==> config.mk <==
export PLATFORM = asap7
export DESIGN_NAME = key_conditioner
export DESIGN_NICKNAME = d
export VERILOG_FILES = /design/src/rtl/key_cond_pkg.sv /design/src/rtl/key_debounce_ch.sv /design/src/rtl/key_conditioner.sv
export SDC_FILE = /design/constraint.sdc
export NUM_CORES = 1
export LEC_CHECK = 0
export ABC_AREA = 0
export BUFFER_PORTS_ARGS = -buffer_cell BUFx2_ASAP7_75t_R
export CORE_ASPECT_RATIO = 0.6
export CORE_UTILIZATION = 40
export CORNER = TC
export DETAILED_ROUTE_END_ITERATION = 12
export GPL_ROUTABILITY_DRIVEN = 0
export GPL_TIMING_DRIVEN = 0
export PLACE_DENSITY_LB_ADDON = 0.05
export RECOVER_POWER = 100
export SKIP_CTS_REPAIR_TIMING = 1
export SYNTH_ARGS = -nofsm -noshare
export SYNTH_HDL_FRONTEND = slang
export SYNTH_HIERARCHICAL = 1
export SYNTH_MINIMUM_KEEP_SIZE = 0
export SYNTH_SLANG_ARGS = --single-unit
==> constraint.sdc <==
# times in ps, capacitances in fF
create_clock -name clk -period 556 [get_ports clk]
set_clock_uncertainty 5 [all_clocks]
set_input_delay 55.6 -clock clk [delete_from_list [all_inputs] [get_ports clk]]
set_output_delay 55.6 -clock clk [all_outputs]
set_load 2 [all_outputs]
==> src/rtl/key_cond_pkg.sv <==
// Shared types and helpers for the key conditioner.
// Holds the per-key debounce state encoding and the ms-to-cycles conversion
// used to size the debounce and auto-repeat timers.
package key_cond_pkg;

   localparam int unsigned NUM_KEYS = 4;

   typedef enum logic [1:0] {
      ST_IDLE        = 2'd0,
      ST_CHK_PRESS   = 2'd1,
      ST_PRESSED     = 2'd2,
      ST_CHK_RELEASE = 2'd3
   } key_state_e;

   // Integer division first keeps the product inside 32 bits for MHz clocks.
   function automatic int unsigned ms_to_cycles(input int unsigned clk_hz,
                                                input int unsigned ms);
      return (clk_hz / 1000) * ms;
   endfunction

endpackage

==> src/rtl/key_debounce_ch.sv <==
// One push-button channel: 2-flop synchronizer, 4-state debounce FSM and
// registered level/press/release outputs.
// Optional auto-repeat of the press pulse is compiled in only when
// KEY_COND_AUTOREPEAT_EN is defined; otherwise no repeat logic exists.
module key_debounce_ch
   import key_cond_pkg::*;
#(
   parameter int unsigned DB_CYCLES = 4
`ifdef KEY_COND_AUTOREPEAT_EN
   ,
   parameter int unsigned RPT_DELAY_CYC  = 10,
   parameter int unsigned RPT_PERIOD_CYC = 5
`endif
) (
   input  logic clk,
   input  logic rst_n,
   input  logic key_raw_i,
   output logic level_o,
   output logic press_o,
   output logic release_o
);

   localparam int unsigned          CNT_W   = $clog2(DB_CYCLES + 1);
   localparam logic [CNT_W-1:0]     CNT_MAX = CNT_W'(DB_CYCLES);
   localparam logic [CNT_W-1:0]     CNT_ONE = CNT_W'(1);

   logic             sync1_q, sync2_q;
   logic             sample_pressed;
   key_state_e       state_q, state_d;
   logic [CNT_W-1:0] cnt_q, cnt_d;
   logic             level_q, level_d;
   logic             press_q, press_d;
   logic             release_q, release_d;
   logic             rpt_fire;

   // Synchronize the raw button; reset to 1 so a reset looks like "released".
   always_ff @(posedge clk or negedge rst_n) begin
      if (!rst_n) begin
         sync1_q <= 1'b1;
         sync2_q <= 1'b1;
      end else begin
         sync1_q <= key_raw_i;
         sync2_q <= sync1_q;
      end
   end

   // Buttons are active-low on the board.
   assign sample_pressed = ~sync2_q;

   // Debounce state and stability counter registers.
   always_ff @(posedge clk or negedge rst_n) begin
      if (!rst_n) begin
         state_q <= ST_IDLE;
         cnt_q   <= '0;
      end else begin
         state_q <= state_d;
         cnt_q   <= cnt_d;
      end
   end

   // Next-state: a level change is accepted only after DB_CYCLES stable samples;
   // leaving a CHK state through the terminal count keeps the counter from wrapping.
   always_comb begin
      state_d = state_q;
      cnt_d   = cnt_q;
      case (state_q)
         ST_IDLE: begin
            if (sample_pressed) begin
               state_d = ST_CHK_PRESS;
               cnt_d   = CNT_ONE;
            end
         end
         ST_CHK_PRESS: begin
            if (!sample_pressed) begin
               state_d = ST_IDLE;
               cnt_d   = '0;
            end else if (cnt_q == CNT_MAX) begin
               state_d = ST_PRESSED;
               cnt_d   = '0;
            end else begin
               cnt_d = cnt_q + CNT_ONE;
            end
         end
         ST_PRESSED: begin
            if (!sample_pressed) begin
               state_d = ST_CHK_RELEASE;
               cnt_d   = CNT_ONE;
            end
         end
         ST_CHK_RELEASE: begin
            if (sample_pressed) begin
               state_d = ST_PRESSED;
               cnt_d   = '0;
            end else if (cnt_q == CNT_MAX) begin
               state_d = ST_IDLE;
               cnt_d   = '0;
            end else begin
               cnt_d = cnt_q + CNT_ONE;
            end
         end
         default: begin
            state_d = ST_IDLE;
            cnt_d   = '0;
         end
      endcase
   end

`ifdef KEY_COND_AUTOREPEAT_EN
   localparam int unsigned      RPT_MAX = (RPT_DELAY_CYC > RPT_PERIOD_CYC) ?
                                          RPT_DELAY_CYC : RPT_PERIOD_CYC;
   localparam int unsigned      RPT_W   = $clog2(RPT_MAX + 1);
   localparam logic [RPT_W-1:0] RPT_DLY = RPT_W'(RPT_DELAY_CYC);
   localparam logic [RPT_W-1:0] RPT_PER = RPT_W'(RPT_PERIOD_CYC);
   localparam logic [RPT_W-1:0] RPT_ONE = RPT_W'(1);

   logic [RPT_W-1:0] rpt_cnt_q, rpt_cnt_d;
   logic             rpt_first_q, rpt_first_d;

   // Repeat timer registers.
   always_ff @(posedge clk or negedge rst_n) begin
      if (!rst_n) begin
         rpt_cnt_q   <= '0;
         rpt_first_q <= 1'b1;
      end else begin
         rpt_cnt_q   <= rpt_cnt_d;
         rpt_first_q <= rpt_first_d;
      end
   end

   // Count while held, freeze during a release check, clear otherwise;
   // the first interval is the long delay, later ones the period.
   always_comb begin
      rpt_cnt_d   = rpt_cnt_q;
      rpt_first_d = rpt_first_q;
      rpt_fire    = 1'b0;
      case (state_q)
         ST_PRESSED: begin
            if (rpt_cnt_q == (rpt_first_q ? RPT_DLY : RPT_PER)) begin
               rpt_fire    = 1'b1;
               rpt_cnt_d   = RPT_ONE;
               rpt_first_d = 1'b0;
            end else begin
               rpt_cnt_d = rpt_cnt_q + RPT_ONE;
            end
         end
         ST_CHK_RELEASE: begin
            rpt_cnt_d = rpt_cnt_q;
         end
         default: begin
            rpt_cnt_d   = '0;
            rpt_first_d = 1'b1;
         end
      endcase
   end
`else
   assign rpt_fire = 1'b0;
`endif

   // Output next-values: edges of the debounced level become one-cycle pulses.
   always_comb begin
      level_d   = (state_q == ST_PRESSED) || (state_q == ST_CHK_RELEASE);
      press_d   = (level_d & ~level_q) | rpt_fire;
      release_d = ~level_d & level_q;
   end

   // Registered outputs, cleared immediately by reset.
   always_ff @(posedge clk or negedge rst_n) begin
      if (!rst_n) begin
         level_q   <= 1'b0;
         press_q   <= 1'b0;
         release_q <= 1'b0;
      end else begin
         level_q   <= level_d;
         press_q   <= press_d;
         release_q <= release_d;
      end
   end

   assign level_o   = level_q;
   assign press_o   = press_q;
   assign release_o = release_q;

endmodule

==> src/rtl/key_conditioner.sv <==
// Four independent debounced push-button channels for the game logic.
// Define KEY_COND_AUTOREPEAT_EN to add hold-to-repeat press pulses.
module key_conditioner
   import key_cond_pkg::*;
#(
   parameter int unsigned CLK_HZ           = 50000000,
   parameter int unsigned DEBOUNCE_MS      = 10,
   parameter int unsigned REPEAT_DELAY_MS  = 400,
   parameter int unsigned REPEAT_PERIOD_MS = 100
) (
   input  logic                clk,
   input  logic                rst_n,
   input  logic [NUM_KEYS-1:0] keys_raw,
   output logic [NUM_KEYS-1:0] keys_level,
   output logic [NUM_KEYS-1:0] keys_press,
   output logic [NUM_KEYS-1:0] keys_release
);

   localparam int unsigned DB_CYCLES      = ms_to_cycles(CLK_HZ, DEBOUNCE_MS);
   localparam int unsigned RPT_DELAY_CYC  = ms_to_cycles(CLK_HZ, REPEAT_DELAY_MS);
   localparam int unsigned RPT_PERIOD_CYC = ms_to_cycles(CLK_HZ, REPEAT_PERIOD_MS);

   // Refuse configurations where the debounce window is too short to filter.
   if (DB_CYCLES < 2) begin : g_bad_debounce
      $error("key_conditioner: DB_CYCLES must be at least 2");
   end

   // Repeat intervals of zero cycles would make the repeat timer meaningless.
   if ((RPT_DELAY_CYC < 1) || (RPT_PERIOD_CYC < 1)) begin : g_bad_repeat
      $error("key_conditioner: repeat delay and period must be at least 1 cycle");
   end

   genvar gi;
   for (gi = 0; gi < NUM_KEYS; gi++) begin : g_ch
      key_debounce_ch #(
         .DB_CYCLES      (DB_CYCLES)
`ifdef KEY_COND_AUTOREPEAT_EN
         ,
         .RPT_DELAY_CYC  (RPT_DELAY_CYC),
         .RPT_PERIOD_CYC (RPT_PERIOD_CYC)
`endif
      ) u_ch (
         .clk       (clk),
         .rst_n     (rst_n),
         .key_raw_i (keys_raw[gi]),
         .level_o   (keys_level[gi]),
         .press_o   (keys_press[gi]),
         .release_o (keys_release[gi])
      );
   end

endmodule

Yosys cells after proc, flatten, opt, wreduce, memory -nomap -nowiden
Index checks and enable logic that the tools add are counted.
{"block": "totals", "regBits": 104, "elab_cells": 148, "inputBits": 6, "out_inout_bits": 12}
{"block": "op_classes", "n_addsub": 4, "reduce_logical": 16, "muxes": 52, "bitwise_logic": 16, "n_eq_ne": 32}
{"op": "$mux 19", "count": 20}
{"op": "$pmux 19 s4", "count": 4}
{"op": "$add 19x1->19 const B", "count": 4}
{"op": "$eq 19x19->1 const B", "count": 4}
{"op": "$mux 2", "count": 24}
{"op": "$pmux 2 s4", "count": 4}
{"op": "$eq 2x2->1 const B", "count": 8}
{"op": "$reduce_and 4->1", "count": 4}
{"op": "$ne 3x1->1 const B", "count": 4}
{"op": "$ne 3x3->1 const B", "count": 4}
{"op": "$and 1x1->1", "count": 8}
{"op": "$eq 2x1->1 const B", "count": 4}
{"op": "$logic_not 2->1", "count": 4}
{"op": "$ne 2x1->1 const B", "count": 4}
{"op": "$ne 2x2->1 const B", "count": 4}
{"op": "$not 1->1", "count": 8}
{"op": "$reduce_and 2->1", "count": 4}
{"op": "$logic_or 1x1->1", "count": 4}

Depth between registers and ports, before layout
Gate-level depths: netlist (run 1).
{"block": "logic_depth", "word_depth": 4, "ltp_mapped": 8, "mapped_depth_nobuf": 5}

Cells and area by module
The synthesis (run 1) kept the hierarchy.
{"mod": "key_debounce_ch at g_ch[0].u_ch ...", "seq_area_each_um2": 9.856, "cells_per_inst": 157, "area_each_um2": 22.118, "n_inst": 3}
{"mod": "key_debounce_ch at g_ch[3].u_ch", "seq_area_each_um2": 9.856, "cells_per_inst": 156, "area_each_um2": 21.739, "n_inst": 1}

Least setup slack after synthesis (run 1)
Ideal clock, no wire load.
{"block": "synth_timing", "path_kind": "reg2reg", "from": "register g_ch[0].u_ch.cnt_q[1]", "to": "register g_ch[0].u_ch.cnt_q[18]", "setup_time_ps": 8.5, "required_time_ps": 542.5, "arrival_ps": 300.6, "path_stages_with_launch": 7, "n_path_buf": 1, "path_slack_ps": 241.9, "period_less_slack_ps": 314.1, "path_cell_list": "DFFASRHQNx1 OR4x2 OR4x1 BUFx6f OR4x1 OR2x2 OA211x2"}
{"block": "synth_via", "elab_chain_len": 4, "word_cells_on_any_way": 6, "classes_between": "add/sub (1); eq/ne (1); mux (4)"}
{"item": "from (decl)", "line_no": "key_debounce_ch.sv:30", "rtl": "logic [CNT_W-1:0] cnt_q, cnt_d;"}
{"item": "from (signal assigned)", "line_no": "key_debounce_ch.sv:57", "rtl": "cnt_q <= cnt_d;"}
{"item": "$add 19x1->19 or $eq 19x19->1 (tied branches)"}
{"item": "$mux 19 (*)", "line_no": "key_debounce_ch.sv:77, key_debounce_ch.sv:94"}
{"item": "$mux 19 (on tied branches)", "line_no": "key_debounce_ch.sv:91, key_debounce_ch.sv:74"}
{"item": "$pmux 19 s4 (*)", "line_no": "key_debounce_ch.sv:66", "rtl": "case (state_q)"}
Every way passes the cells marked *; elsewhere a longest branch is shown, timed or not.
A chain may end at the register's enable or synchronous reset.

Final worst setup path (run 1)
Same ends and word-level chain as after synthesis.

==> summary.md, run 1 <==
Critical path
- **endpoint arrival time on the critical path** 405 ps
- **Critical Path Most Common Cell** OR4x1_ASAP7_75t_R
- **type of element launching the critical path** flop
- **worst setup path class** flop to flop
- **Critical Path Sink Type** flop
- **cell-by-cell trace of the critical path** OR4x1, OR4x1, BUFx2, OR4x1, OR2x2, OA211x2
- **Max stage delay on crit path** 83 ps
- **Worst Path Required** 616 ps
- **Slowest cell on crit path** DFFASRHQNx1_ASAP7_75t_R
- **highest fanout seen on the critical path** 8

Synth
- **cells taking the most area after synthesis** DFFASRHQNx1_ASAP7_75t_R (45%), OR3x1_ASAP7_75t_R (6.0%), INVx1_ASAP7_75t_R (4.7%)
- **Mean Syn Cell Area** 0.140 um2
- **cell type contributing the most total cell area after synthesis** DFFASRHQNx1_ASAP7_75t_R
- **unique cell type count in the Yosys netlist** 32
- **Yosys warnings** 36
- **Main synth FF type** DFFASRHQNx1_ASAP7_75t_R
- **gate count of the mapped netlist** 627
- **Post-Syn Area** 88.1 um2
- **top-area cell type share of the netlist area** 44.8%
- **FF+latch count, synth** 104
- **sequential fraction of the synthesis area** 44.8%
- **ys async rst share** 100%

Final layout
- **Net count, final** 772
- **diode count** 0
- **non-filler cells in the finished layout** 855
- **area of all sequential standard cells** 39.4 um2
- **Multi-input gate area** 40.9 um2
- **area grow syn2layout** 11.2%
- **fill cell count** 1,169
- **Layout Cell Area excl Fill** 97.9 um2
- **fraction of final layout cells sized beyond drive strength 1** 21.4%
- **final core area utilization** 45.2%

Routing
- **final wirelength** 1650 um
- **final routed DRC violation total** 0
- **count of routing violations after the opening detailed-route iteration** 118
- **DR vias/cell** 7.21
- **First-pass DRT Iterations** 3
- **count of vias placed by the detailed router** 6,166
- **DR WL/cell** 1.93 um
- **residual antenna-violating net count after detailed routing** 0

Place
- **placed cell count** 830
- **Post-Place Cell Area** 96.9 um2
- **final HPWL from detailed placement** 1180 um
- **number of port buffers** 17

Flow run
- **max_cap viols** 0

Pwr
- **total power divided by cell area** 6560 nW/um2
- **P_leak** 0.0649 uW
- **Peak supply drop** 2.35 mV

STA
- **Hold Worst Slack** 10.8 ps
- **setup repair after global routing missed its margin** false
- **count of final max-slew check failures** 0
- **Hold Fails Final Rpt** 0
- **setup violation total in the final timing report** 0
- **transition time at the pin with the least slew margin** 193 ps
- **Total Negative Setup Slacks** 0 ps
- **share of the clock period used by the worst path** 62.1%
- **maximum operating frequency** 2900 MHz
- **final critical-path required period** 345 ps
- **worst slew slack as a fraction of its limit** 39.8%

Clocking
- **clock-pin slew reported for the worst setup and hold paths after clock tree synthesis** 32 ps
- **clock root buffer** BUFx4_ASAP7_75t_R
- **clock sink total** 104
- **clock tree from TritonCTS** built
- **number of clock buffers inserted by TritonCTS** 9
- **number of buffers on the longest clock path** 2
- **later-pin clock latency in the skew report** 70 ps
- **H-tree levels** 3

Die
- **Die W** 21.2 um
- **Die ar.** 286 um2
- **DIE HEIGHT** 13.5 um
- **initial standard-cell utilization of the core** 40.6%
- **Core ar.** 217 um2
- **cell row count** 42
- **IO Count** 18

GRT
- **first-pass GRT wire length** 2710 um
- **number of global-route vias before repair** 5,465
- **GRT Resource Usage Total** 7.28%
- **gr ovfl total** 0
- **maximum number of pins on one net before global-route repair** 39

Status
- **result of the run** complete, no violations

Worst hold path
- **worst hold-check path type** input pin to flop

[power by group]
group	internal (uW)	leakage, uW	switching, uW
combinational	127	0.0475	178
sequential	197	0.0157	26.9
clock	36.9	0.00165	77.1
total	361	0.0649	282
[per-layer routing]
metal | vias to the layer above | track usage, % | routed length, um
M1 | 2339 | - | -
M2 | 3585 | 19.6 | 811
M3 | 221 | 12.7 | 730
M4 | 21 | 2.28 | 90
M5 | 0 | 1.29 | 21
M6 | 0 | 0 | 0
M7 | - | 0 | 0
[flip-flops by register name, indices dropped and copies added (netlist names)]
signal / count
g_ch.u_ch/cnt_q: 76
g_ch.u_ch/level_o: 4
g_ch.u_ch/press_o: 4
g_ch.u_ch/release_o: 4
g_ch.u_ch/state_q: 8
g_ch.u_ch/sync1_q: 4
g_ch.u_ch/sync2_q: 4
[synthesized netlist by cell type, types with 5 or more instances]
master                   number
OAI22x1_ASAP7_75t_R           6
BUFx2_ASAP7_75t_R            20
INVx1_ASAP7_75t_R            95
AND5x1_ASAP7_75t_R            5
NOR3x1_ASAP7_75t_R            8
AND2x2_ASAP7_75t_R           20
NAND2x1_ASAP7_75t_R          36
OR4x1_ASAP7_75t_R            24
OR4x2_ASAP7_75t_R             5
AOI211x1_ASAP7_75t_R         21
OAI21x1_ASAP7_75t_R          23
OA21x2_ASAP7_75t_R           16
OR3x1_ASAP7_75t_R            60
BUFx6f_ASAP7_75t_R            8
OR2x2_ASAP7_75t_R            25
AO32x1_ASAP7_75t_R           15
AND4x1_ASAP7_75t_R           16
AO21x1_ASAP7_75t_R           35
DFFASRHQNx1_ASAP7_75t_R     104
OA211x2_ASAP7_75t_R          12
AOI22x1_ASAP7_75t_R           9
AOI21x1_ASAP7_75t_R           7
BUFx3_ASAP7_75t_R             9
NOR2x1_ASAP7_75t_R           28
[final cells by class]
cell class	count	area share (%)
Buffer	37	3.07
Clock buffer	11	1.09
Clock inverter	5	0.402
Inverter	95	4.24
Multi-Input combinational cell	387	41.7
Sequential cell	104	40.3
Tap cell	84	2.50
Tie cell	104	4.64
Timing Repair Buffer	28	2.08
[worst max-delay path: cells and delay by family (launching register included)]
kind	cells	cell delay, ps
flops	1	83
buf+inv	1	31
compound gates	1	36
simple gates	4	186
[path summary, 6_finish.rpt]
check | slack [ps] | depth (start not counted) | to | from
min | 11 | 3 | g_ch[0].u_ch/sync1_q$_DFF_PN1_ | keys_raw[0]
min reg2reg | 40 | 1 | g_ch[3].u_ch/sync2_q$_DFF_PN1_ | g_ch[3].u_ch/sync1_q$_DFF_PN1_
max reg2reg | 211 | 6 | g_ch[0].u_ch/cnt_q[18]$_DFFE_PN0P_ | g_ch[0].u_ch/cnt_q[1]$_DFFE_PN0P_
max | 211 | 6 | g_ch[0].u_ch/cnt_q[18]$_DFFE_PN0P_ | g_ch[0].u_ch/cnt_q[1]$_DFFE_PN0P_
max in group asynchronous | 318 | 3 | g_ch[0].u_ch/sync1_q$_DFF_PN1_ | rst_n
min in group asynchronous | 26 | 2 | g_ch[3].u_ch/cnt_q[1]$_DFFE_PN0P_ | rst_n
[per-stage QoR]
step	power, uW	setup WS, ps
after floorplan	481	242
after global placement	534	200
after detailed placement	537	226
after CTS	650	223
after global routing	673	201
final	643	211
[cells in the final DEF, fill, tap and decap left out, types with 4 or more instances in the layout]
cell type and n:
DFFASRHQNx1_ASAP7_75t_R 104, TIEHIx1_ASAP7_75t_R 104, INVx1_ASAP7_75t_R 95, BUFx2_ASAP7_75t_R 62, OR3x1_ASAP7_75t_R 60, NAND2x1_ASAP7_75t_R 36
AO21x1_ASAP7_75t_R 35, OR4x1_ASAP7_75t_R 28, NOR2x1_ASAP7_75t_R 28, OR2x2_ASAP7_75t_R 25, OAI21x1_ASAP7_75t_R 23, AOI211x1_ASAP7_75t_R 21
AND2x2_ASAP7_75t_R 20, AND4x1_ASAP7_75t_R 16, OA21x2_ASAP7_75t_R 16, AO32x1_ASAP7_75t_R 15, OA211x2_ASAP7_75t_R 12, BUFx4_ASAP7_75t_R 9
AOI22x1_ASAP7_75t_R 9, NOR3x1_ASAP7_75t_R 8, AOI21x1_ASAP7_75t_R 7, OAI22x1_ASAP7_75t_R 6, AND5x1_ASAP7_75t_R 5, XOR2x2_ASAP7_75t_R 4
BUFx6f_ASAP7_75t_R 4
[cell families (layout without fill, tap and decap cells)]
group                  after synthesis  in the layout  share of synthesized area, %
AND/OR/NAND/NOR                    234            234                          25.0
AO/OA/AOI/OAI                      149            149                          20.7
buffers and inverters              132            176                          8.59
flip-flops                         104            104                          44.8
other                                4            104                         0.199
XOR/XNOR                             4              4                         0.728
No activity file was read; power rests on OpenSTA's default activity.
==> inputs of run 2 (changes only) <==
- clock period: 556 -> 340 ps (I/O delays scaled with it)
==> summary.md, run 2 (synthesis gave the netlist of run 1 again) <==
Status
- **result of the run** complete, no violations, unchanged

Critical path
- **type of element launching the critical path** flop, unchanged
- **worst setup path class** flop to flop, unchanged
- **highest fanout seen on the critical path** 8, unchanged
- **crit path launch** g_ch[2].u_ch/cnt_q[1]$_DFFE_PN0P_, was g_ch[0].u_ch/cnt_q[1]$_DFFE_PN0P_
- **worst r2r src** g_ch[2].u_ch/cnt_q[1]$_DFFE_PN0P_, was g_ch[0].u_ch/cnt_q[1]$_DFFE_PN0P_
- **endpoint arrival time on the critical path** 393 ps, was 405 ps
- **Worst Path Required** 399 ps, was 616 ps
- **Critical Path Sink Type** flop, unchanged

Die
- **DIE HEIGHT** 13.5 um, unchanged
- **Die W** 21.2 um, unchanged
- **initial standard-cell utilization of the core** 40.6%, unchanged
- **IO Count** 18, unchanged
- **cell row count** 42, unchanged
- **Die ar.** 286 um2, unchanged
- **Core ar.** 217 um2, unchanged

Final layout
- **fill cell count** 1,164, was 1,169
- **commonest non-fill, non-tap cells in the layout** DFFASRHQNx1_ASAP7_75t_R (104), TIEHIx1_ASAP7_75t_R (104), INVx1_ASAP7_75t_R (95), unchanged
- **area grow syn2layout** 12.7%, was 11.2%
- **Net count, final** 785, was 772
- **Layout Cell Area excl Fill** 99.3 um2, was 97.9 um2
- **register with the highest flop count** g_ch.u_ch/cnt_q, unchanged
- **flip-flop count of the largest register, all copies and words added** 76, unchanged
- **largest registers** g_ch.u_ch/cnt_q (76), g_ch.u_ch/state_q (8), unchanged
- **diode count** 0, unchanged
- **final core area utilization** 45.8%, was 45.2%
- **fraction of final layout cells sized beyond drive strength 1** 23.1%, was 21.4%

Routing
- **residual antenna-violating net count after detailed routing** 0, unchanged
- **count of routing violations after the opening detailed-route iteration** 111, was 118
- **DR vias/cell** 7.10, was 7.21
- **DR WL/cell** 1.93 um, about the same
- **final wirelength** 1670 um, was 1650 um
- **First-pass DRT Iterations** 3, unchanged
- **final routed DRC violation total** 0, unchanged
- **count of vias placed by the detailed router** 6,162, was 6,166

Clocking
- **clock sink total** 104, unchanged
- **H-tree levels** 3, unchanged
- **number of clock buffers inserted by TritonCTS** 9, unchanged
- **clock root buffer** BUFx4_ASAP7_75t_R, unchanged
- **number of buffers on the longest clock path** 2, unchanged
- **clock-pin slew reported for the worst setup and hold paths after clock tree synthesis** 32 ps, about the same
- **later-pin clock latency in the skew report** 70 ps, about the same
- **clock tree from TritonCTS** built, unchanged

STA
- **maximum operating frequency** 3000 MHz, was 2900 MHz
- **setup repair after global routing missed its margin** false, unchanged
- **Hold Fails Final Rpt** 0, unchanged
- **final critical-path required period** 334 ps, was 345 ps
- **worst slew slack as a fraction of its limit** 40.4%, was 39.8%
- **Total Negative Setup Slacks** 0 ps, unchanged
- **Hold Worst Slack** 6.48 ps, was 10.8 ps
- **transition time at the pin with the least slew margin** 191 ps, was 193 ps
- **share of the clock period used by the worst path** 98.1%, was 62.1%
- **setup violation total in the final timing report** 0, unchanged
- **count of final max-slew check failures** 0, unchanged

Flow run
- **max_cap viols** 0, unchanged

Place
- **number of port buffers** 17, unchanged
- **final HPWL from detailed placement** 1180 um, unchanged
- **Post-Place Cell Area** 96.9 um2, unchanged

Pwr
- **Power Total** 1060 uW, was 643 uW
- **P_leak** 0.0674 uW, was 0.0649 uW
- **Peak supply drop** 3.84 mV, was 2.35 mV
- **total power divided by cell area** 10,600 nW/um2, was 6560 nW/um2

GRT
- **first-pass GRT wire length** 2710 um, unchanged
- **maximum number of pins on one net before global-route repair** 39, unchanged
- **gr ovfl total** 0, unchanged
- **number of global-route vias before repair** 5,465, unchanged
- **GRT Resource Usage Total** 7.28%, unchanged

Worst hold path
- **critical hold path startpoint** keys_raw[3], was keys_raw[0]
- **worst hold-check path type** input pin to flop, unchanged

==> run 2: cell count changes in the layout (fill, tap and decap cells not counted), sizes merged <==
cell / delta
BUF: +13
==> run 2: critical path, cell delays in order, from the launching register on <==
cell and delay [ps]:
DFFASRHQNx1_ASAP7_75t_R 83, OR4x2_ASAP7_75t_R 66, OR4x1_ASAP7_75t_R 44, BUFx6f_ASAP7_75t_R 23
OR4x1_ASAP7_75t_R 45, OR2x2_ASAP7_75t_R 26, OA211x2_ASAP7_75t_R 36
==> run 2: final timing paths <==
kind | to | slack, ps | cells after the start
worst min register to register | g_ch[3].u_ch/sync2_q$_DFF_PN1_ | 40 | 1
worst max register to register | g_ch[2].u_ch/cnt_q[18]$_DFFE_PN0P_ | 6 | 6
worst max-delay path | g_ch[2].u_ch/cnt_q[18]$_DFFE_PN0P_ | 6 | 6
max in group asynchronous | g_ch[0].u_ch/sync2_q$_DFF_PN1_ | 182 | 5
worst min-delay path | g_ch[3].u_ch/sync1_q$_DFF_PN1_ | 6 | 4
min in group asynchronous | g_ch[3].u_ch/sync1_q$_DFF_PN1_ | 16 | 5
==> run 2: layout make-up <==
| cell class | count | area, um2 | share of cell area (%) |
|---|---|---|---|
| tie | 104 | 4.55 | 4.58 |
| timing repair buffer | 41 | 3.05 | 3.07 |
| sequential | 104 | 39.4 | 39.7 |
| tap | 84 | 2.45 | 2.47 |
| clock inverter | 5 | 0.394 | 0.397 |
| clock buffer | 11 | 1.06 | 1.07 |
| multi-input combinational | 387 | 40.9 | 41.2 |
| buffer | 37 | 3.27 | 3.29 |
| inverter | 95 | 4.16 | 4.19 |
==> run 2: layer usage <==
layer	wire length (um)	global-route usage (%)
M2	828	19.6
M3	737	12.7
M4	86	2.28
M5	21	1.29
M6	0	0
M7	0	0
==> run 2: report_power, final <==
part | switching (uW) | total, uW | internal, uW | leakage, uW
Combinational | 293 | 504 | 211 | 0.0501
Sequential | 43.3 | 365 | 322 | 0.0157
Clock | 126 | 187 | 60.3 | 0.00165
==> run 2: metrics by stage <==
step                      cells  setup slack, ps
final                       868             6.33
after global routing        868           0.0943
after CTS                   846             7.04
after detailed placement    830             9.64
after global placement      828             6.05
after floorplan             727             25.9
